$ cat config.mk
export PLATFORM = asap7
export DESIGN_NAME = aes_ark_invmix_param
export DESIGN_NICKNAME = d
export VERILOG_FILES = /design/src/rtl/aes_ark_pkg.sv /design/src/rtl/aes_inv_mix_col.sv /design/src/rtl/aes_ark_invmix_param.sv
export SDC_FILE = /design/constraint.sdc
export NUM_CORES = 1
export LEC_CHECK = 0
export BUFFER_PORTS_ARGS = -buffer_cell BUFx2_ASAP7_75t_R
export CAP_MARGIN = 0
export CELL_PAD_IN_SITES_DETAIL_PLACEMENT = 0
export CELL_PAD_IN_SITES_GLOBAL_PLACEMENT = 1
export CORE_AREA = 1 1 21 21.2
export CORNER = BC
export CTS_BUF_LIST = BUFx4_ASAP7_75t_R BUFx8_ASAP7_75t_R
export CTS_CLUSTER_SIZE = 16
export DETAILED_ROUTE_END_ITERATION = 6
export DIE_AREA = 0 0 22 22.2
export PLACE_DENSITY = 0.8
export SLEW_MARGIN = 15
export SYNTH_ARGS = -nofsm -noshare
export SYNTH_HDL_FRONTEND = slang
export SYNTH_SLANG_ARGS = --single-unit
$ cat constraint.sdc
# times in ps, capacitances in fF
create_clock -name ap_clk -period 250 [get_ports ap_clk]
set_clock_uncertainty 5 [all_clocks]
set_input_delay 25 -clock ap_clk [delete_from_list [all_inputs] [get_ports ap_clk]]
set_output_delay 25 -clock ap_clk [all_outputs]
set_load 0.5 [all_outputs]
$ cat src/rtl/aes_ark_pkg.sv
// -----------------------------------------------------------------------------
// aes_ark_pkg
// Shared definitions for the parametrised AddRoundKey / InvMixColumns step:
//   - state_t   : controller state encoding
//   - AES_POLY  : low byte of the Rijndael field polynomial x^8+x^4+x^3+x+1
//   - xtime     : multiply by x (0x02) in GF(2^8)
//   - gf_mul    : general GF(2^8) multiply (shift-and-add over xtime)
// -----------------------------------------------------------------------------
package aes_ark_pkg;

    localparam logic [7:0] AES_POLY = 8'h1B;

    typedef enum logic [2:0] {
        ST_IDLE,
        ST_RD0,
        ST_RD1,
        ST_CALC,
        ST_WR0,
        ST_WR1,
        ST_DONE
    } state_t;

    function automatic logic [7:0] xtime(input logic [7:0] b);
        return {b[6:0], 1'b0} ^ (b[7] ? AES_POLY : 8'h00);
    endfunction

    function automatic logic [7:0] gf_mul(input logic [7:0] a, input logic [7:0] b);
        logic [7:0] acc;
        logic [7:0] p;
        acc = 8'h00;
        p   = a;
        for (int k = 0; k < 8; k++) begin
            if (b[k]) acc = acc ^ p;
            p = xtime(p);
        end
        return acc;
    endfunction

endpackage

$ cat src/rtl/aes_inv_mix_col.sv
// -----------------------------------------------------------------------------
// aes_inv_mix_col
// Purely combinational InvMixColumns on one 4-byte column.
//   col_in  : bytes b0..b3 (index 0 = row 0)
//   col_out : r_i = 0e*b_i ^ 0b*b_{i+1} ^ 0d*b_{i+2} ^ 09*b_{i+3}, indices mod 4
// -----------------------------------------------------------------------------
module aes_inv_mix_col
    import aes_ark_pkg::*;
(
    input  logic [3:0][7:0] col_in,
    output logic [3:0][7:0] col_out
);

    always_comb begin
        col_out[0] = gf_mul(8'h0E, col_in[0]) ^ gf_mul(8'h0B, col_in[1]) ^
                     gf_mul(8'h0D, col_in[2]) ^ gf_mul(8'h09, col_in[3]);
        col_out[1] = gf_mul(8'h0E, col_in[1]) ^ gf_mul(8'h0B, col_in[2]) ^
                     gf_mul(8'h0D, col_in[3]) ^ gf_mul(8'h09, col_in[0]);
        col_out[2] = gf_mul(8'h0E, col_in[2]) ^ gf_mul(8'h0B, col_in[3]) ^
                     gf_mul(8'h0D, col_in[0]) ^ gf_mul(8'h09, col_in[1]);
        col_out[3] = gf_mul(8'h0E, col_in[3]) ^ gf_mul(8'h0B, col_in[0]) ^
                     gf_mul(8'h0D, col_in[1]) ^ gf_mul(8'h09, col_in[2]);
    end

endmodule

$ cat src/rtl/aes_ark_invmix_param.sv
// -----------------------------------------------------------------------------
// aes_ark_invmix_param
// AES decryption round step for NB = 4..8 columns: XOR a round key from the
// expanded-key RAM into the state RAM, then optionally InvMixColumns, one
// column at a time, in place.
//
// Ports
//   ap_clk, ap_rst_n          clock, asynchronous active-low reset
//   ap_start/done/idle/ready  block handshake
//   n                         round index (latched at start)
//   mode                      0 = AddRoundKey only, 1 = + InvMixColumns
//   key_err                   round key out of range (no RAM access done)
//   statemt_*0/1              dual-port state RAM (1-cycle read latency)
//   word_*0/1                 dual-port expanded-key RAM, read only
//
// Each column takes five cycles: RD0 (rows 0,1), RD1 (rows 2,3), CALC,
// WR0 (rows 0,1), WR1 (rows 2,3). All RAM outputs are decoded from the state
// register only, so an asynchronous reset silences them immediately.
// -----------------------------------------------------------------------------
module aes_ark_invmix_param
    import aes_ark_pkg::*;
#(
    parameter int NB        = 4,
    parameter int WORD_COLS = 120,
    parameter int SA_W      = 5,
    parameter int WA_W      = 9
) (
    input  logic            ap_clk,
    input  logic            ap_rst_n,
    input  logic            ap_start,
    output logic            ap_done,
    output logic            ap_idle,
    output logic            ap_ready,
    input  logic [3:0]      n,
    input  logic            mode,
    output logic            key_err,
    output logic [SA_W-1:0] statemt_address0,
    output logic            statemt_ce0,
    output logic            statemt_we0,
    output logic [31:0]     statemt_d0,
    input  logic [31:0]     statemt_q0,
    output logic [SA_W-1:0] statemt_address1,
    output logic            statemt_ce1,
    output logic            statemt_we1,
    output logic [31:0]     statemt_d1,
    input  logic [31:0]     statemt_q1,
    output logic [WA_W-1:0] word_address0,
    output logic            word_ce0,
    input  logic [31:0]     word_q0,
    output logic [WA_W-1:0] word_address1,
    output logic            word_ce1,
    input  logic [31:0]     word_q1
);

    // Key RAM row offsets: key byte (i, j) sits at i*WORD_COLS + j + NB*n.
    localparam logic [WA_W-1:0] ROW_OFF1 = WA_W'(WORD_COLS);
    localparam logic [WA_W-1:0] ROW_OFF2 = WA_W'(2 * WORD_COLS);
    localparam logic [WA_W-1:0] ROW_OFF3 = WA_W'(3 * WORD_COLS);
    localparam logic [3:0]      LAST_COL = 4'(NB - 1);

    state_t           state_q, state_d;
    logic [3:0]       col_q;
    logic             mode_q;
    logic             key_err_q;
    logic [WA_W-1:0]  key_base_q;   // NB*n, fixed for the whole run
    logic [3:0][31:0] x_q;          // state ^ key for the current column

    logic             key_oor;
    logic [SA_W-1:0]  col_base;
    logic [WA_W-1:0]  key_col;
    logic [3:0][7:0]  mix_in;
    logic [3:0][7:0]  mix_out;
    logic [3:0][31:0] wr_data;

    // Evaluated on the live n so the range decision is made in the start cycle.
    assign key_oor  = (NB * int'(n) + NB) > WORD_COLS;
    assign col_base = SA_W'({col_q, 2'b00});
    assign key_col  = key_base_q + WA_W'(col_q);
    assign key_err  = key_err_q;

    always_ff @(posedge ap_clk or negedge ap_rst_n) begin
        if (!ap_rst_n) begin
            state_q    <= ST_IDLE;
            col_q      <= '0;
            mode_q     <= 1'b0;
            key_err_q  <= 1'b0;
            key_base_q <= '0;
            x_q        <= '0;
        end else begin
            // NOTE: non-blocking assignments here so every register samples
            // the pre-edge values; blocking would chain updates within the edge.
            state_q <= state_d;
            case (state_q)
                ST_IDLE: begin
                    if (ap_start) begin
                        mode_q     <= mode;
                        key_base_q <= WA_W'(NB * int'(n));
                        col_q      <= '0;
                        key_err_q  <= key_oor;
                    end
                end
                ST_RD1: begin
                    x_q[0] <= statemt_q0 ^ word_q0;
                    x_q[1] <= statemt_q1 ^ word_q1;
                end
                ST_CALC: begin
                    x_q[2] <= statemt_q0 ^ word_q0;
                    x_q[3] <= statemt_q1 ^ word_q1;
                end
                ST_WR1:  col_q <= col_q + 4'd1;
                default: ;
            endcase
        end
    end

    always_comb begin
        state_d = state_q;
        case (state_q)
            ST_IDLE: if (ap_start) state_d = key_oor ? ST_DONE : ST_RD0;
            ST_RD0:  state_d = ST_RD1;
            ST_RD1:  state_d = ST_CALC;
            ST_CALC: state_d = ST_WR0;
            ST_WR0:  state_d = ST_WR1;
            ST_WR1:  state_d = (col_q == LAST_COL) ? ST_DONE : ST_RD0;
            ST_DONE: state_d = ST_IDLE;
            default: state_d = ST_IDLE;
        endcase
    end

    // Only the low byte of each XORed word enters InvMixColumns.
    always_comb begin
        for (int i = 0; i < 4; i++) begin
            mix_in[i]  = x_q[i][7:0];
            wr_data[i] = mode_q ? {24'h0, mix_out[i]} : x_q[i];
        end
    end

    aes_inv_mix_col u_inv_mix_col (
        .col_in  (mix_in),
        .col_out (mix_out)
    );

    always_comb begin
        // NOTE: every output is given a default before the case, so states
        // that leave a port untouched cannot infer a latch.
        ap_idle          = (state_q == ST_IDLE);
        ap_done          = 1'b0;
        ap_ready         = 1'b0;
        statemt_address0 = '0;
        statemt_address1 = '0;
        statemt_ce0      = 1'b0;
        statemt_ce1      = 1'b0;
        statemt_we0      = 1'b0;
        statemt_we1      = 1'b0;
        statemt_d0       = '0;
        statemt_d1       = '0;
        word_address0    = '0;
        word_address1    = '0;
        word_ce0         = 1'b0;
        word_ce1         = 1'b0;
        case (state_q)
            ST_RD0: begin
                statemt_ce0      = 1'b1;
                statemt_ce1      = 1'b1;
                statemt_address0 = col_base;
                statemt_address1 = col_base + SA_W'(1);
                word_ce0         = 1'b1;
                word_ce1         = 1'b1;
                word_address0    = key_col;
                word_address1    = key_col + ROW_OFF1;
            end
            ST_RD1: begin
                statemt_ce0      = 1'b1;
                statemt_ce1      = 1'b1;
                statemt_address0 = col_base + SA_W'(2);
                statemt_address1 = col_base + SA_W'(3);
                word_ce0         = 1'b1;
                word_ce1         = 1'b1;
                word_address0    = key_col + ROW_OFF2;
                word_address1    = key_col + ROW_OFF3;
            end
            ST_WR0: begin
                statemt_ce0      = 1'b1;
                statemt_ce1      = 1'b1;
                statemt_we0      = 1'b1;
                statemt_we1      = 1'b1;
                statemt_address0 = col_base;
                statemt_address1 = col_base + SA_W'(1);
                statemt_d0       = wr_data[0];
                statemt_d1       = wr_data[1];
            end
            ST_WR1: begin
                statemt_ce0      = 1'b1;
                statemt_ce1      = 1'b1;
                statemt_we0      = 1'b1;
                statemt_we1      = 1'b1;
                statemt_address0 = col_base + SA_W'(2);
                statemt_address1 = col_base + SA_W'(3);
                statemt_d0       = wr_data[2];
                statemt_d1       = wr_data[3];
            end
            ST_DONE: begin
                ap_done  = 1'b1;
                ap_ready = 1'b1;
            end
            default: ;
        endcase
    end

endmodule
$ cat asap7_excerpts/config.mk
# Some lines of asap7/config.mk
# A value set with ?= is a default, which the design's own settings replace.
export DONT_USE_CELLS          = *x1p*_ASAP7* *xp*_ASAP7*
export DONT_USE_CELLS          += SDF* ICG*
export IO_PLACER_H             ?= M4
export IO_PLACER_V             ?= M5
export PLACE_DENSITY ?= 0.60
export MIN_ROUTING_LAYER       ?= M2
export MIN_CLK_ROUTING_LAYER   ?= M4
export MAX_ROUTING_LAYER       ?= M7
$ cat asap7_excerpts/tech.lef
# Some lines of asap7/lef/asap7_tech_1x_201209.lef
LAYER M2
  TYPE ROUTING ;
  DIRECTION HORIZONTAL ;
  WIDTH 0.018 ;
  PITCH 0.045 0.036 ;
END M2
LAYER M3
  TYPE ROUTING ;
  DIRECTION VERTICAL ;
  PITCH 0.036 ;
  WIDTH 0.018 ;
END M3
LAYER M4
  TYPE ROUTING ;
  DIRECTION HORIZONTAL ;
  PITCH 0.048 ;
  WIDTH 0.024 ;
END M4
LAYER M5
  TYPE ROUTING ;
  DIRECTION VERTICAL ;
  PITCH 0.048 ;
  WIDTH 0.024 ;
END M5
LAYER M6
  TYPE ROUTING ;
  DIRECTION HORIZONTAL ;
  PITCH 0.064 ;
  WIDTH 0.032 ;
END M6
LAYER M7
  TYPE ROUTING ;
  DIRECTION VERTICAL ;
  PITCH 0.064 ;
  WIDTH 0.032 ;
  TYPE ROUTING ;
  DIRECTION VERTICAL ;
END M7
# Some lines of asap7/lef/asap7sc7p5t_28_R_1x_220121a.lef
SITE asap7sc7p5t
  CLASS CORE ;
  SIZE 0.054 BY 0.270 ;
END asap7sc7p5t
$ cat asap7_excerpts/setRC.tcl
# Some lines of asap7/setRC.tcl
# kohm/um and fF/um, for estimates until the routed wires are extracted.
set_layer_rc -layer M2 -resistance 4.62311E-02 -capacitance 1.84542E-01
set_layer_rc -layer M3 -resistance 3.63251E-02 -capacitance 1.53955E-01
set_layer_rc -layer M4 -resistance 2.03083E-02 -capacitance 1.89434E-01
set_layer_rc -layer M5 -resistance 1.93005E-02 -capacitance 1.71593E-01
set_layer_rc -layer M6 -resistance 1.18619E-02 -capacitance 1.76146E-01
set_layer_rc -layer M7 -resistance 1.25311E-02 -capacitance 1.47030E-01
set_wire_rc -signal -resistance 3.23151E-02 -capacitance 1.73323E-01
set_wire_rc -clock -resistance 5.13971E-02 -capacitance 1.44549E-01
$ cat asap7_excerpts/cells.lib
/* An excerpt, not the whole library; the values are those that the flow read. Cells: for some kinds
   of gate, the type with the most total area after synthesis of the first run. Some cells of the
   worst setup path after synthesis of the first run are included. Delay tables are given for some
   arcs of that path, cut to the rows and columns near its slews and loads. Where several tables fit
   an arc's edges, the slowest sets its delay; tables that set no delay on this path are left out.
   All files have the units and conditions of the first. Everything else is left out. */
/* asap7/lib/NLDM/asap7sc7p5t_AO_RVT_FF_nldm_211120.lib.gz */
library (asap7sc7p5t_AO_RVT_FF_nldm_211120) {
  delay_model : table_lookup;
  capacitive_load_unit (1,ff);
  leakage_power_unit : "1pW";
  time_unit : "1ps";
  voltage_unit : "1V";
  input_threshold_pct_fall : 50;
  input_threshold_pct_rise : 50;
  nom_temperature : 0;
  nom_voltage : 0.77;
  output_threshold_pct_fall : 50;
  output_threshold_pct_rise : 50;
  slew_lower_threshold_pct_fall : 10;
  slew_lower_threshold_pct_rise : 10;
  slew_upper_threshold_pct_fall : 90;
  slew_upper_threshold_pct_rise : 90;
  operating_conditions (PVT_0P77V_0C) {
    process : 1;
    temperature : 0;
    voltage : 0.77;
  }
  lu_table_template (delay_template_7x7_x1) {
    variable_1 : input_net_transition;
    variable_2 : total_output_net_capacitance;
  }
  cell (AO22x1_ASAP7_75t_R) {
    area : 0.13122;
    pin (Y) {
      direction : output;
      function : "(A1 * A2) + (B1 * B2)";
      timing () {
        related_pin : "B1";
        timing_sense : positive_unate;
        timing_type : combinational;
        when : "(!A1 * A2 * B2)";
        cell_fall (delay_template_7x7_x1) {
          index_1 ("5, 10, 20");
          index_2 ("0.72, 1.44, 2.88");
          values ( \
            "17.9028, 20.2715, 24.2617", \
            "19.3033, 21.6672, 25.6709", \
            "22.463, 24.8038, 28.7521" \
          );
        }
      }
    }
    pin (A1) {
      direction : input;
      capacitance : 0.415121;
      rise_capacitance : 0.415121;
      fall_capacitance : 0.414887;
    }
    pin (A2) {
      direction : input;
      capacitance : 0.451093;
      rise_capacitance : 0.445555;
      fall_capacitance : 0.451093;
    }
    pin (B1) {
      direction : input;
      capacitance : 0.439486;
      rise_capacitance : 0.439486;
      fall_capacitance : 0.434294;
    }
    pin (B2) {
      direction : input;
      capacitance : 0.466129;
      rise_capacitance : 0.466129;
      fall_capacitance : 0.465552;
    }
  }
  cell (AOI21x1_ASAP7_75t_R) {
    area : 0.11664;
    leakage_power () {
      value : 80.7926;
    }
    pin (Y) {
      direction : output;
      function : "(!A1 * !B) + (!A2 * !B)";
    }
    pin (A1) {
      direction : input;
      capacitance : 1.23979;
      rise_capacitance : 1.22328;
      fall_capacitance : 1.23979;
    }
    pin (A2) {
      direction : input;
      capacitance : 1.08977;
      rise_capacitance : 1.08884;
      fall_capacitance : 1.08977;
    }
    pin (B) {
      direction : input;
      capacitance : 1.24162;
      rise_capacitance : 1.24162;
      fall_capacitance : 1.23913;
    }
  }
}
/* asap7/lib/NLDM/asap7sc7p5t_INVBUF_RVT_FF_nldm_220122.lib.gz */
library (asap7sc7p5t_INVBUF_RVT_FF_nldm_211120) {
  lu_table_template (delay_template_7x7_x1) {
    variable_1 : input_net_transition;
    variable_2 : total_output_net_capacitance;
  }
  cell (BUFx2_ASAP7_75t_R) {
    area : 0.0729;
    pin (Y) {
      direction : output;
      function : "A";
      timing () {
        related_pin : "A";
        timing_sense : positive_unate;
        timing_type : combinational;
        cell_fall (delay_template_7x7_x1) {
          index_1 ("5, 10, 20, 40");
          index_2 ("5.76, 11.52, 23.04");
          values ( \
            "19.421, 26.363, 39.8217", \
            "21.0313, 27.9712, 41.4448", \
            "24.1683, 31.066, 44.5322", \
            "29.1814, 36.1697, 49.6531" \
          );
        }
      }
    }
    pin (A) {
      direction : input;
      capacitance : 0.577042;
      rise_capacitance : 0.577042;
      fall_capacitance : 0.576706;
    }
  }
}
/* asap7/lib/NLDM/asap7sc7p5t_SIMPLE_RVT_FF_nldm_211120.lib.gz */
library (asap7sc7p5t_SIMPLE_RVT_FF_nldm_250407) {
  lu_table_template (delay_template_7x7) {
    variable_1 : input_net_transition;
    variable_2 : total_output_net_capacitance;
  }
  cell (AND2x2_ASAP7_75t_R) {
    area : 0.08748;
    cell_leakage_power : 91.3895;
    leakage_power () {
      value : 91.3895;
    }
    pin (Y) {
      direction : output;
      function : "(A * B)";
    }
    pin (A) {
      direction : input;
      capacitance : 0.565527;
      rise_capacitance : 0.565527;
      fall_capacitance : 0.554236;
    }
    pin (B) {
      direction : input;
      capacitance : 0.577011;
      rise_capacitance : 0.576139;
      fall_capacitance : 0.577011;
    }
  }
  cell (NAND2x1_ASAP7_75t_R) {
    area : 0.08748;
    cell_leakage_power : 73.0228;
    leakage_power () {
      value : 73.0228;
    }
    pin (Y) {
      direction : output;
      function : "(!A) + (!B)";
    }
    pin (A) {
      direction : input;
      capacitance : 1.07898;
      rise_capacitance : 1.07898;
      fall_capacitance : 1.04531;
    }
    pin (B) {
      direction : input;
      capacitance : 1.08055;
      rise_capacitance : 1.07894;
      fall_capacitance : 1.08055;
    }
  }
  cell (OR2x2_ASAP7_75t_R) {
    area : 0.08748;
    pin (Y) {
      direction : output;
      function : "(A) + (B)";
      timing () {
        related_pin : "A";
        timing_sense : positive_unate;
        timing_type : combinational;
        cell_fall (delay_template_7x7) {
          index_1 ("20, 40, 80");
          index_2 ("1.44, 2.88, 5.76");
          values ( \
            "20.041, 22.4971, 26.5933", \
            "23.4809, 26.0188, 30.2268", \
            "28.4383, 31.1127, 35.4661" \
          );
        }
      }
    }
    pin (A) {
      direction : input;
      capacitance : 0.574119;
      rise_capacitance : 0.561511;
      fall_capacitance : 0.574119;
    }
    pin (B) {
      direction : input;
      capacitance : 0.572042;
      rise_capacitance : 0.572042;
      fall_capacitance : 0.571471;
    }
  }
  cell (XNOR2x2_ASAP7_75t_R) {
    area : 0.16038;
    cell_leakage_power : 154.365;
    leakage_power () {
      value : 154.365;
    }
    pin (Y) {
      direction : output;
      function : "(A * B) + (!A * !B)";
    }
    pin (A) {
      direction : input;
      capacitance : 1.08224;
      rise_capacitance : 1.07583;
      fall_capacitance : 1.08224;
    }
    pin (B) {
      direction : input;
      capacitance : 1.01434;
      rise_capacitance : 1.01434;
      fall_capacitance : 0.918217;
    }
  }
}
/* asap7/lib/NLDM/asap7sc7p5t_SEQ_RVT_FF_nldm_220123.lib */
library (asap7sc7p5t_SEQ_RVT_FF_nldm_220123) {
  lu_table_template (delay_template_7x7) {
    variable_1 : input_net_transition;
    variable_2 : total_output_net_capacitance;
  }
  cell (DFFASRHQNx1_ASAP7_75t_R) {
    area : 0.37908;
    leakage_power () {
      value : 190.671;
    }
    pin (QN) {
      direction : output;
      function : "IQN";
      timing () {
        related_pin : "CLK";
        timing_sense : non_unate;
        timing_type : rising_edge;
        cell_fall (delay_template_7x7) {
          index_1 ("5, 10");
          index_2 ("0.72, 1.44");
          values ( \
            "36.5224, 40.4407", \
            "38.0546, 41.9779" \
          );
        }
      }
    }
    pin (CLK) {
      direction : input;
      capacitance : 0.503152;
      rise_capacitance : 0.503152;
      fall_capacitance : 0.502958;
    }
    pin (D) {
      direction : input;
      capacitance : 0.623429;
      rise_capacitance : 0.623429;
      fall_capacitance : 0.620511;
    }
    pin (RESETN) {
      direction : input;
      capacitance : 0.802909;
      rise_capacitance : 0.802909;
      fall_capacitance : 0.800303;
    }
    pin (SETN) {
      direction : input;
      capacitance : 1.16446;
      rise_capacitance : 1.16211;
      fall_capacitance : 1.16446;
    }
    ff (IQN,IQNN) {
      clear : "!SETN";
      clocked_on : "CLK";
      next_state : "!D";
      preset : "!RESETN";
    }
  }
}
== After elaboration in Yosys (flattened, before gate mapping) ==
Index checks and enable logic that the tools add are counted.
Operators by class
  $add $sub $neg: 9
  multipliers: 0
  divide/modulo/power cells: 0
  order comparisons: 1
  equal/unequal tests: 8
  shift operators: 0
  mux-type cells: 148
  bitwise logic cells: 126
  reduce and logical (&&, ||, !) cells: 9
Operators by type and width (number)
  $mux 8: 44
  $mux 7: 32
  $not 2->3: 48
  $mux 32: 4
  $pmux 32 s2: 2
  $mux 6: 20
  $not 5->5: 24
  $not 6->6: 16
  $xor 8x8->8: 12
  $mux 5: 16
  $mux 4: 17
  $xor 32x32->32: 2
  $pmux 9 s2: 2
  $not 1->2: 16
  $not 7->7: 4
  $pmux 5 s2: 2
  $pmux 3 s6: 1
  $add 5x2->5 const B: 2
  $add 7x8->9 const B: 1
  $add 7x9->9 const B: 1
  $eq 3x3->1 const B: 3
  $mux 3: 3
  $add 7x7->8 const B: 1
  $not 2->2: 4
  other kinds (16): 24
Storage, ports and cells
  flip-flop bits (word level): 141
  latch bits: 0
  bits in writable memories: 0
  bits in read-only memories: 0
  output and inout port bits: 102
  memories: 0

== Longest topological paths before layout ==
Gate-level depths: netlist of the first run.
  depth in word-level cells: 20
  depth in mapped cells: 10

== Modules after synthesis ==
A second synthesis of the first run with hierarchy kept.
Unflattened totals
  cells, all modules: 1123
  area, all modules: 162.480 µm²
Modules (own cells, without submodules)
  aes_ark_invmix_param: times used 1, cells each 900, area each 126.000 µm²
  aes_inv_mix_col: times used 1, cells each 223, area each 36.479 µm²

== Worst setup path before layout of the first run ==
Ideal clock, no wire load.
  path kind: reg-to-output
  from: reg col_q[2]
  to: out word_address1[5]
  arrival time: 215.7 ps
  required time: 220.0 ps
  slack: 4.3 ps
  cell stages (with the launch flop): 9
  path through: DFFASRHQNx1 -> BUFx2 -> OR2x2 -> FAx1 -> BUFx2 -> AND3x1 -> AO21x1 -> AO22x1 -> AO221x1
On the way
  longest elaborated chain between the ends: 3
  elaborated cells on any way between the ends: 4
Ends and longest elaborated chain
  start: declaration: line aes_ark_invmix_param.sv:62  | logic [3:0] col_q;
  start signal: assignment: line aes_ark_invmix_param.sv:110  | ST_WR1: col_q <= col_q + 4'd1;
  $add 6x4->7 *: line aes_ark_invmix_param.sv:78  | assign key_col = key_base_q + WA_W'(col_q);
  $add 7x9->9 / $add 7x7->8 (equally long branches): line aes_ark_invmix_param.sv:180, aes_ark_invmix_param.sv:170
  $pmux 9 s2 *: line aes_ark_invmix_param.sv:161  | case (state_q)
  end: declaration: line aes_ark_invmix_param.sv:50  | output logic [WA_W-1:0] word_address1,
Every way passes the cells marked *; elsewhere a longest branch is shown, timed or not.

== Final worst setup path of the first run ==
  from: reg x_q (netlist bit mix_in[13])
  to: out statemt_d1[0]
On the way
  longest elaborated chain between the ends: 10
  elaborated cells on any way between the ends: 17
Ends and longest elaborated chain
  start: declaration: line aes_ark_invmix_param.sv:66  | logic [3:0][31:0] x_q;
  $mux 8: line aes_ark_pkg.sv:33  | if (b[k]) acc = acc ^ p;
  $not 5->5 (no line)
  $mux 8: line aes_ark_pkg.sv:33
  $not 2->2 (no line)
  $mux 7: line aes_ark_pkg.sv:33
  $xor 8x8->8 (2 in a row): line aes_inv_mix_col.sv:17  | col_out[1] = gf_mul(8'h0E, col_in[1]) ^ gf_mul(8'h0B, col_in[2]) ^
  $xor 8x8->8: line aes_inv_mix_col.sv:18  | gf_mul(8'h0D, col_in[3]) ^ gf_mul(8'h09, col_in[0]);
  $mux 32: line aes_ark_invmix_param.sv:134  | wr_data[i] = mode_q ? {24'h0, mix_out[i]} : x_q[i];
  $pmux 32 s2 *: line aes_ark_invmix_param.sv:161
  end: declaration: line aes_ark_invmix_param.sv:45  | output logic [31:0] statemt_d1,
Marks and branches as above.

== Use of the excerpt's cells after synthesis of the first run ==
Cells by type
  DFFASRHQNx1: number 140, area 53.071 µm²
  XNOR2x2: number 185, area 29.670 µm²
  NAND2x1: number 126, area 11.022 µm²
  AOI21x1: number 83, area 9.681 µm²
  AND2x2: number 89, area 7.786 µm²
  BUFx2: number 79, area 5.759 µm²
  OR2x2: number 4, area 0.350 µm²
  AO22x1: number 2, area 0.262 µm²
  other types (24): number 427, area 48.464 µm²
  all cells: number 1135, area 166.066 µm²

== Cell delays on the worst setup path before layout of the first run ==
Ideal clock, no wire load.
Launch
  path kind: reg-to-output
  clock arrival at the launching flip-flop: 0.0 ps
Arcs
  DFFASRHQNx1: pins CLK -> QN, transitions rise -> fall, input slew 0.0 ps, load 0.58 fF, arc delay 34.2 ps
  BUFx2: pins A -> Y, transitions fall -> fall, input slew 13.4 ps, load 7.01 fF, arc delay 23.6 ps
  OR2x2: pins A -> Y, transitions fall -> fall, input slew 20.3 ps, load 1.65 fF, arc delay 20.5 ps
  FAx1: pins CI -> CON, transitions fall -> rise, input slew 9.0 ps, load 2.28 fF, arc delay 22.9 ps
  FAx1: pins CON -> SN, transitions rise -> fall, input slew 44.1 ps, load 1.26 fF, arc delay 17.3 ps
  BUFx2: pins A -> Y, transitions fall -> fall, input slew 30.8 ps, load 7.77 fF, arc delay 29.3 ps
  AND3x1: pins B -> Y, transitions fall -> fall, input slew 22.6 ps, load 0.63 fF, arc delay 15.4 ps
  AO21x1: pins B -> Y, transitions fall -> fall, input slew 6.1 ps, load 0.43 fF, arc delay 14.4 ps
  AO22x1: pins B1 -> Y, transitions fall -> fall, input slew 6.1 ps, load 0.49 fF, arc delay 17.4 ps
  AO221x1: pins A2 -> Y, transitions fall -> fall, input slew 7.2 ps, load 0.50 fF, arc delay 20.8 ps
End of the path
  arrival time: 215.7 ps
  required time: 220.0 ps
  slack: 4.3 ps

==> summary.md, run 1 <==
| Metric | Value |
|---|---|
| Final Wtd Congestion | just under 0.6 |
| Dpl cells | around 1700 |
| Worst-path fanout max | 8 |
| Die Width | between 20 and 25 microns |
| Vias in the first global route | between 10000 and 15000 |
| Cell variety after synth | 32 |
| Worst-margin pin slew | approximately 140 ps |
| Die height | around 22 microns |
| Syn Area/Cell | 0.146 sq um |
| Post-synthesis register bit count | 140 |
| Vias post-DR | between 10000 and 15000 |
| Via density | about 6.3 |
| H-tree lvl count | 4 |
| Total routing usage reported by global routing | 0.103 |
| Dpl cell area | just under 200 sq um |
| Slew Limit Fails | 0 |
| Worst r2r dst | x_q[56] |
| Violated checks | setup timing |
| Crit path DAT | around 290 ps |
| Period utilization | 1.27 |
| Status | finished, violations left |
| CP endpoint kind | output port |
| DRT Pass-1 Iters | 3 |
| Crit Path Class | reg2out |
| Worst-Skew Late Latency | approximately 60 ps |
| Initial Utilization | 0.417 |
| Final hold vios | 0 |
| Layout area overhead | 40.3% |
| Post-Syn Area | around 170 sq um |
| Unrepaired setup endpoints after global routing | true |
| First-pass GRT wire length | between 6000 and 7000 microns |
| Total CTS buffers | 17 |
| Worst hold slack | 4.22 ps |
| N_diodes | 0 |
| CTS tree | done |
| Ports | around 240 |
| Main synth FF type | DFFASRHQNx1 |
| WL final | approximately 4100 microns |
| CTS sink cnt | 140 |
| Hpwl dp | 2870 microns |
| Row count | between 70 and 80 |
| Die ar. | 488 sq um |
| Worst R2R Path Depth | 9 |
| DR WL/cell | around 2 microns |
| # fillers | around 2000 |
| Final cell count without fillers | 2007 |
| Mapped Cells | 1135 |
| Slew HR | 0.566 |
| Port buffer count | 235 |
| Post-synthesis sequential area ratio | 0.320 |
| Design area | about 230 sq um |
| Ys Warns | 1 |
| Iteration-0 DRC Markers | 127 |
| DRC violations left | 0 |
| Post-DRT Antenna Nets | 0 |
| Async SR Flop Fraction | 1.00 |
| Min-delay src | statemt_q1[8] |
| Root Buffer | BUFx4 |
| Data required time of the worst path | between 200 and 250 ps |
| NumNets Final | just under 2000 |
| Core area | between 300 and 400 sq um |
| FF-to-FF setup slack | around 19 ps |
| Fmax | 3.15 GHz |
| Hold Crit Class | in2reg |
| # Max-Cap Violations | 0 |
| RR Startpoint | state_q[0] |
| Total gr overflow | 0 |
| Setup Viol. Count Final | between 70 and 80 |
| Layout cell share with drive strength beyond 1 | 0.636 |
| Hold EP | x_q[40] |
| WHS Path Cells | 5 |
| CP Launch Type | register |
| Maximum buffer depth of the clock tree | 2 |
| Post-layout minimum cycle time | between 300 and 400 ps |
| Post-route worst setup slack | -67.1 ps |
| Clock transition at path regs | about 16 ps |
| Pin count of the biggest net entering global routing | ~40 |
[cells in the final DEF (no fill, tap or decap), types with 2 or more instances in the layout]
cell / netlist / layout
AND2x2: 89 / 84
AND2x4: 0 / 5
AND3x1: 13 / 9
AND3x4: 0 / 3
AO21x1: 34 / 34
AO21x2: 5 / 5
AO22x1: 2 / 2
AO32x1: 3 / 3
AOI21x1: 83 / 83
BUFx12f: 0 / 15
BUFx2: 79 / 362
BUFx3: 9 / 235
BUFx4: 0 / 4
BUFx4f: 7 / 5
BUFx6f: 13 / 38
BUFx8: 0 / 17
CKINVDCx6p67: 0 / 2
DFFASRHQNx1: 140 / 140
INVx1: 61 / 55
INVx2: 1 / 2
INVx3: 0 / 8
INVx4: 0 / 5
INVx5: 0 / 4
NAND2x1: 126 / 90
NAND2x2: 0 / 36
NOR2x1: 17 / 14
NOR2x2: 0 / 3
OA211x2: 60 / 60
OA21x2: 71 / 71
OAI21x1: 6 / 6
OR2x2: 4 / 3
OR3x1: 8 / 7
TIEHIx1: 1 / 140
TIELOx1: 1 / 2
XNOR2x1: 81 / 81
XNOR2x2: 185 / 185
XOR2x1: 8 / 8
XOR2x2: 23 / 23
[layer usage]
| metal | track usage | part of all wire | wire length [microns] |
|---|---|---|---|
| M2 | 0.226 | 0.36 | 1460 |
| M7 | 0 | 0 | 0 |
| M3 | 0.214 | 0.50 | 2070 |
| M4 | 0.0354 | 0.11 | 432 |
| M5 | 0.0238 | 0.033 | 135 |
| M6 | 0 | 0 | 0 |
[repair_timing]
item,4_1_cts,5_1_grt
endpoints found under the setup margin,90,87
setup buffers,60,14
gates resized for setup,167,66
hold endpoints to repair,171,5
cloned,11,3
hold buffers,212,5
pin swaps,55,67
[how the worst max path moves through the flow]
stage                  startpoint          endpoint  slack (ps)  depth (start not counted)
finish                 mix_in[13]     statemt_d1[0]         -67                          9
floorplan                col_q[2]  word_address1[5]           4                          8
global route           mix_in[31]     statemt_d0[5]         -78                          9
detailed placement  key_base_q[2]  word_address1[5]         -11                          9
CTS                     mix_in[5]     statemt_d1[1]         -71                          9
global placement    key_base_q[2]  word_address1[5]          -7                          9
[Yosys cell counts (2+ instances only)]
cell	number	area share
XNOR2x2	185	0.18
DFFASRHQNx1	140	0.32
NAND2x1	126	0.066
AND2x2	89	0.047
AOI21x1	83	0.058
XNOR2x1	81	0.085
BUFx2	79	0.035
OA21x2	71	0.044
INVx1	61	0.016
OA211x2	60	0.042
AO21x1	34	0.018
XOR2x2	23	0.022
NOR2x1	17	0.0090
AND3x1	13	0.0068
BUFx6f	13	0.011
BUFx3	9	0.0047
OR3x1	8	0.0042
XOR2x1	8	0.0084
BUFx4f	7	0.0049
OAI21x1	6	0.0042
AO21x2	5	0.0031
OR2x2	4	0.0021
AO32x1	3	0.0021
AO22x1	2	0.0016
[metrics by stage]
step                setup TNS [ps]  utilization  setup slack [ps]
floorplan                        0            -              4.26
global placement             -55.0        0.493             -7.48
detailed placement           -74.7        0.493             -10.5
CTS                          -1821        0.574             -70.7
global route                 -2690        0.585             -77.9
finish                       -1768        0.585             -67.1
[final cells by class]
class / count / area [sq um] / area share
Clock buffer: 17 / 2.90 / 0.0125
Clock inverter: 15 / 1.81 / 0.00776
Inverter: 62 / 2.96 / 0.0127
Multi-Input combinational cell: 823 / 104 / 0.446
Sequential cell: 140 / 53.1 / 0.228
Tap cell: 148 / 4.32 / 0.0185
Tie cell: 142 / 6.21 / 0.0267
Timing Repair Buffer: 660 / 57.8 / 0.248
[worst max-delay path, stage by stage (launching register included)]
cell,delay (ps)
DFFASRHQNx1,46
BUFx6f,20
BUFx4f,15
XNOR2x1,18
XNOR2x2,26
XNOR2x1,19
XNOR2x2,28
OA211x2,22
AO21x2,18
BUFx3,13
[flip-flops by register name (all words and copies together), names as in the netlist]
name,flops
col_q,4
mode_q,1
key_base_q,4
state_q,3
mix_in,32
x_q,96
[cell families after synthesis]
group | after synthesis | synth area share
other cells | 2 | 0.000527
fa+ha+maj | 2 | 0.00202
buf+inv | 170 | 0.0722
compound gates | 267 | 0.176
simple gates | 257 | 0.135
flops | 140 | 0.320
xor+xnor | 297 | 0.295
Power of run 1 is not shown: default switching activity piles up to over one toggle a cycle in this logic, so the estimate is an artifact.
==> inputs of run 2 (changes only) <==
--- a/config.mk
+++ b/config.mk
@@ -15,7 +15,8 @@
 export CTS_CLUSTER_SIZE = 16
 export DETAILED_ROUTE_END_ITERATION = 6
 export DIE_AREA = 0 0 22 22.2
-export PLACE_DENSITY = 0.8
+export GPL_TIMING_DRIVEN = 0
+export PLACE_DENSITY = 0.9
 export SLEW_MARGIN = 15
 export SYNTH_ARGS = -nofsm -noshare
 export SYNTH_HDL_FRONTEND = slang
==> run 2 against run 1 <==
Net effect: the flow still finishes with violations (setup timing); critical path depth is the same; hold slack got worse by 0.66 ps; fmax grew 0.44%; final cell count grew 0.30%; die area is the same; setup slack gained 1.4 ps; flip-flop and latch count unchanged; first-iteration DRC count increased by 80%; sequential share of layout area is 0.076 points higher; register-to-register slack worse by 15 ps; non-clock buffer count grew 6; count of clock-buffer cells in the layout up 2; critical path type unchanged; highest routed layer unchanged.
==> summary.md, run 2 (synthesis results as in run 1) <==
| Metric | Value |
|---|---|
| Status | finished, violations left |
| Violated checks | setup timing |
| RR Startpoint | state_q[2] |
| Post-DRT Antenna Nets | 0 |
| Hold Crit Class | in2reg |
| NumNets Final | 1989 |
| # fillers | roughly 1900 |
| Final hold vios | 0 |
| CP Buf/Inv Count | 2 |
| Layout cell share with drive strength beyond 1 | 0.618 |
| Row count | 74 |
| Crit path DAT | around 290 ps |
| CP Launch Point | mix_in[13] |
| Core area | around 400 sq um |
| # Max-Cap Violations | 0 |
| Vias in the first global route | between 10000 and 15000 |
| Fmax | 3.17 GHz |
| Port buffer count | between 200 and 250 |
| First-pass GRT wire length | about 6500 microns |
| Final Wtd Congestion | between 0.5 and 0.6 |
| Final cell count without fillers | 2013 |
| DR WL/cell | 2.17 microns |
| DRT Pass-1 Iters | 4 |
| Die Width | 22 microns |
| WL final | ~4400 microns |
| Die ar. | ~500 sq um |
| Reg with most FFs | x_q |
| Total gr overflow | 0 |
| Initial Utilization | 0.417 |
| Maximum buffer depth of the clock tree | 2 |
| Vias post-DR | around 13000 |
| Pre-CTS WS | -24.8 ps |
| Min-delay src | statemt_q0[25] |
| Root Buffer | BUFx4 |
| Die height | approximately 22 microns |
| Critical path's slowest cell | DFFASRHQNx1 |
| Setup Viol. Count Final | 85 |
| Via density | between 6 and 7 |
| Clock transition at path regs | about 15 ps |
| CTS tree | done |
| Post-layout minimum cycle time | between 300 and 400 ps |
| Hpwl dp | just over 3000 microns |
| DRC violations left | 0 |
| Worst-margin pin slew | between 100 and 150 ps |
| Slew Limit Fails | 0 |
| Levels on crit path | 9 |
| Worst R2R Path Depth | 13 |
| Slew HR | 0.584 |
| Most frequent cells in the layout | BUFx2, XNOR2x2, BUFx3 |
| Area occupied by multi-input gates | roughly 100 sq um |
| Pin count of the biggest net entering global routing | 58 |
| Largest register FFs | 96 |
| Worst-path fanout max | 9 |
| WHS Path Cells | 5 |
| Slowest cell delay on critical path | approximately 43 ps |
| Worst hold slack | between 3 and 4 ps |
| Total CTS buffers | 17 |
| Crit Path Class | reg2out |
| CP Launch Type | register |
| CP endpoint kind | output port |
| Layout area overhead | 39.9% |
| Dpl cells | approximately 1700 |
| Period utilization | 1.26 |
| Data required time of the worst path | ~220 ps |
| CP top delay family | XOR/XNOR gates |
| Worst-path cell chain | BUFx6f, XOR2x2, XNOR2x1, XNOR2x1, XOR2x1, XNOR2x1, AND3x1, AO221x2, BUFx3 |
| Final core area utilization | 0.583 |
| Unrepaired setup endpoints after global routing | true |
| CTS sink cnt | 140 |
| Total routing usage reported by global routing | 0.107 |
| Iteration-0 DRC Markers | about 230 |
| Post-route worst setup slack | -65.7 ps |
| H-tree lvl count | 4 |
| N_diodes | 0 |
| Worst-Skew Late Latency | 59 ps |
| Commonest non-fill, non-tap cell in the layout | BUFx2 |
| Reg area | around 53 sq um |
| Top cell by count, worst path | XNOR2x1 |
| Ports | between 200 and 250 |
run 2: cell count changes in the layout (fill, tap and decap cells not counted), moves of 2 or more:
cell / change
INVx5: +2
BUFx2: +36
BUFx3: -55
CKINVDCx6p67: -2
NAND2x2: -34
NAND2x1: +34
BUFx6f: +28
INVx2: +2
run 2: layout make-up:
class / instances / area share
plain buffers: 98 / 0.0480
repair buffers: 568 / 0.208
tie cells: 142 / 0.0267
inverters: 62 / 0.0127
well taps: 148 / 0.0186
multi-input cells: 823 / 0.439
clock buffers: 19 / 0.0137
flip-flops and latches: 140 / 0.229
clock inverters: 13 / 0.00477
run 2: repair_timing:
action	4_1_cts	5_1_grt
setup endpoints to repair	93	97
hold buffers	216	2
setup buffers	76	33
gates resized for setup	191	99
hold endpoints to repair	168	2
gates cloned	2	6
pin swaps	65	40
run 2: worst min-delay path: stages:
cell and delay [ps]:
BUFx2 11, XNOR2x2 15, BUFx2 12, AND2x2 14, AOI21x1 5
run 2: stage by stage:
| stage | instance area (sq um) | setup TNS [ps] |
|---|---|---|
| final | 232 | -2264 |
| after global routing | 232 | -3335 |
| after CTS | 227 | -1714 |
| after detailed placement | 194 | -132 |
| after global placement | 194 | -120 |
| after floorplan | 172 | 0 |
run 2: path summary, 6_finish.rpt:
kind	slack (ps)	end
worst min register to register	35	x_q[63]
worst min-delay path	4	x_q[25]
max in group asynchronous	173	x_q[105]
worst max-delay path	-66	statemt_d0[4]
worst max register to register	3	x_q[58]
min in group asynchronous	10	col_q[0]
run 2: routing by layer:
layer | track usage | wire (microns)
M7 | 0 | 0
M6 | 0 | 0
M5 | 0.0256 | 162
M4 | 0.0361 | 476
M3 | 0.231 | 2260
M2 | 0.225 | 1460
Power of run 2 is left out for the same reason.
==> inputs of run 3 (changes only) <==
--- a/config.mk
+++ b/config.mk
@@ -17,6 +17,7 @@
 export DIE_AREA = 0 0 22 22.2
 export GPL_TIMING_DRIVEN = 0
 export PLACE_DENSITY = 0.9
+export RECOVER_POWER = 100
 export SLEW_MARGIN = 15
 export SYNTH_ARGS = -nofsm -noshare
 export SYNTH_HDL_FRONTEND = slang
==> run 3 against run 2 <==
Net effect: the run still ends with setup timing unresolved; flip-flop and latch count unchanged; count of clock-buffer cells in the layout unchanged; setup slack improved by 0.45 ps; utilization decreased by 0.42 points; first-iteration DRC count decreased by 15%; global-route usage unchanged; sequential share of layout area increased by 0.17 points; die area unchanged; routed wire length decreased by 0.21%; design area decreased by 0.72%; register-to-register slack got worse by 28 ps; hold slack improved by 0.13 ps.
==> summary.md, run 3 (synthesis results as in run 1) <==
| Metric | Value |
|---|---|
| Status | finished, violations left |
| Violated checks | setup timing |
| Die Width | 22 microns |
| H-tree lvl count | 4 |
| Pin count of the biggest net entering global routing | between 50 and 60 |
| Worst hold slack | roughly 3.7 ps |
| Maximum buffer depth of the clock tree | 2 |
| Post-route worst setup slack | -65.2 ps |
| Commonest non-fill, non-tap cell in the layout | BUFx2 |
| Slew HR | 0.326 |
| Total gr overflow | 0 |
| Core area | 398 sq um |
| Reg area | 53.1 sq um |
| CP endpoint kind | output port |
| Routing usage on M2 | 0.225 |
| Layout area overhead | 38.9% |
| Port buffer count | 235 |
| DRT Pass-1 Iters | 4 |
| Hold Crit Class | in2reg |
| Vias post-DR | approximately 13000 |
| Total routing usage reported by global routing | 0.107 |
| Most frequent cells in the layout | BUFx2, XNOR2x2, BUFx3 |
| GRT M4 Usage | 0.0361 |
| Data required time of the worst path | between 200 and 250 ps |
| Via density | ~6.4 |
| Fmax | ~3.2 GHz |
| Worst-path fanout max | 8 |
| Total CTS buffers | 17 |
| WL final | 4360 microns |
| Final Wtd Congestion | approximately 0.58 |
| Ports | around 240 |
| DRC violations left | 0 |
| Initial Utilization | 0.417 |
| Period utilization | 1.26 |
| Vias in the first global route | 12315 |
| Final hold vios | 0 |
| Crit path DAT | 285 ps |
| CTS sink cnt | 140 |
| Root Buffer | BUFx4 |
| First-pass GRT wire length | roughly 6500 microns |
| Area occupied by multi-input gates | ~100 sq um |
| Worst-Skew Late Latency | 59 ps |
| CP Launch Type | register |
| Hpwl dp | 3080 microns |
| Setup_tns | -3585 ps |
| Reg with most FFs | x_q |
| Setup Viol. Count Final | 133 |
| Die ar. | a little under 500 sq um |
| # Max-Cap Violations | 0 |
| CTS tree | done |
| # fillers | ~1900 |
| Slew Limit Fails | 0 |
| N_diodes | 0 |
| Die height | 22.2 microns |
| Post-DRT Antenna Nets | 0 |
| NumNets Final | 1989 |
| M3 global-route usage | 0.231 |
| Row count | 74 |
| Worst-margin pin slew | about 220 ps |
| Iteration-0 DRC Markers | roughly 190 |
| Largest register FFs | 96 |
| DR WL/cell | between 2 and 2.5 microns |
| GR peak layer | M3 |
| Unrepaired setup endpoints after global routing | true |
| Crit Path Class | reg2out |
| Post-layout minimum cycle time | between 300 and 400 ps |
| Clock transition at path regs | approximately 15 ps |
| Layout cell share with drive strength beyond 1 | 0.617 |
-- run 3: final cells by class --
class / instances / area share
Buffer: 98 / 0.0476
Clock buffer: 19 / 0.0138
Clock inverter: 13 / 0.00481
Inverter: 62 / 0.0123
Multi-Input combinational cell: 823 / 0.441
Sequential cell: 140 / 0.230
Tap cell: 148 / 0.0187
Tie cell: 142 / 0.0269
Timing Repair Buffer: 568 / 0.204
-- run 3: worst paths after layout --
path,startpoint,to,slack (ps),depth (start not counted)
max reg2reg,state_q[0],x_q[41],-24,13
max in group asynchronous,ap_rst_n,x_q[52],142,5
max,mix_in[5],statemt_d1[1],-65,9
min in group asynchronous,ap_rst_n,key_base_q[2],26,5
min,statemt_q0[25],x_q[25],4,5
min reg2reg,x_q[63],x_q[63],35,1
-- run 3: critical path: stages, from the launching register on --
cell	delay (ps)
DFFASRHQNx1	43
BUFx6f	19
XOR2x2	31
XNOR2x2	28
XNOR2x1	17
XNOR2x1	19
XNOR2x1	16
OA211x2	23
AO21x1	16
BUFx3	12
-- run 3: through the flow --
| stage | area (sq um) | instances | setup WS, ps | utilization |
|---|---|---|---|---|
| after CTS | 227 | 1981 | -70.7 | 0.570 |
| after floorplan | 172 | 1275 | 4.26 | - |
| final | 231 | 2013 | -65.2 | 0.579 |
| after global routing | 231 | 2013 | -73.9 | 0.579 |
| after global placement | 194 | 1658 | -23.9 | 0.486 |
| after detailed placement | 194 | 1660 | -24.8 | 0.488 |
-- run 3: repair_timing --
| action | in CTS | in global routing |
|---|---|---|
| endpoints found under the hold margin | 168 | 2 |
| setup buffers | 76 | 33 |
| hold buffers | 216 | 2 |
| cloned | 2 | 6 |
| pin swaps | 65 | 40 |
| endpoints found under the setup margin | 93 | 97 |
| gates resized for setup | 191 | 99 |
-- run 3: routing by layer --
| layer | wire (microns) | vias up | share of wire |
|---|---|---|---|
| M1 | - | 4765 | - |
| M2 | 1450 | 7120 | 0.33 |
| M3 | 2270 | 854 | 0.52 |
| M4 | 476 | 167 | 0.11 |
| M5 | 163 | 0 | 0.037 |
| M6 | 0 | 0 | 0 |
| M7 | 0 | - | 0 |
Power of run 3 is left out for the same reason.
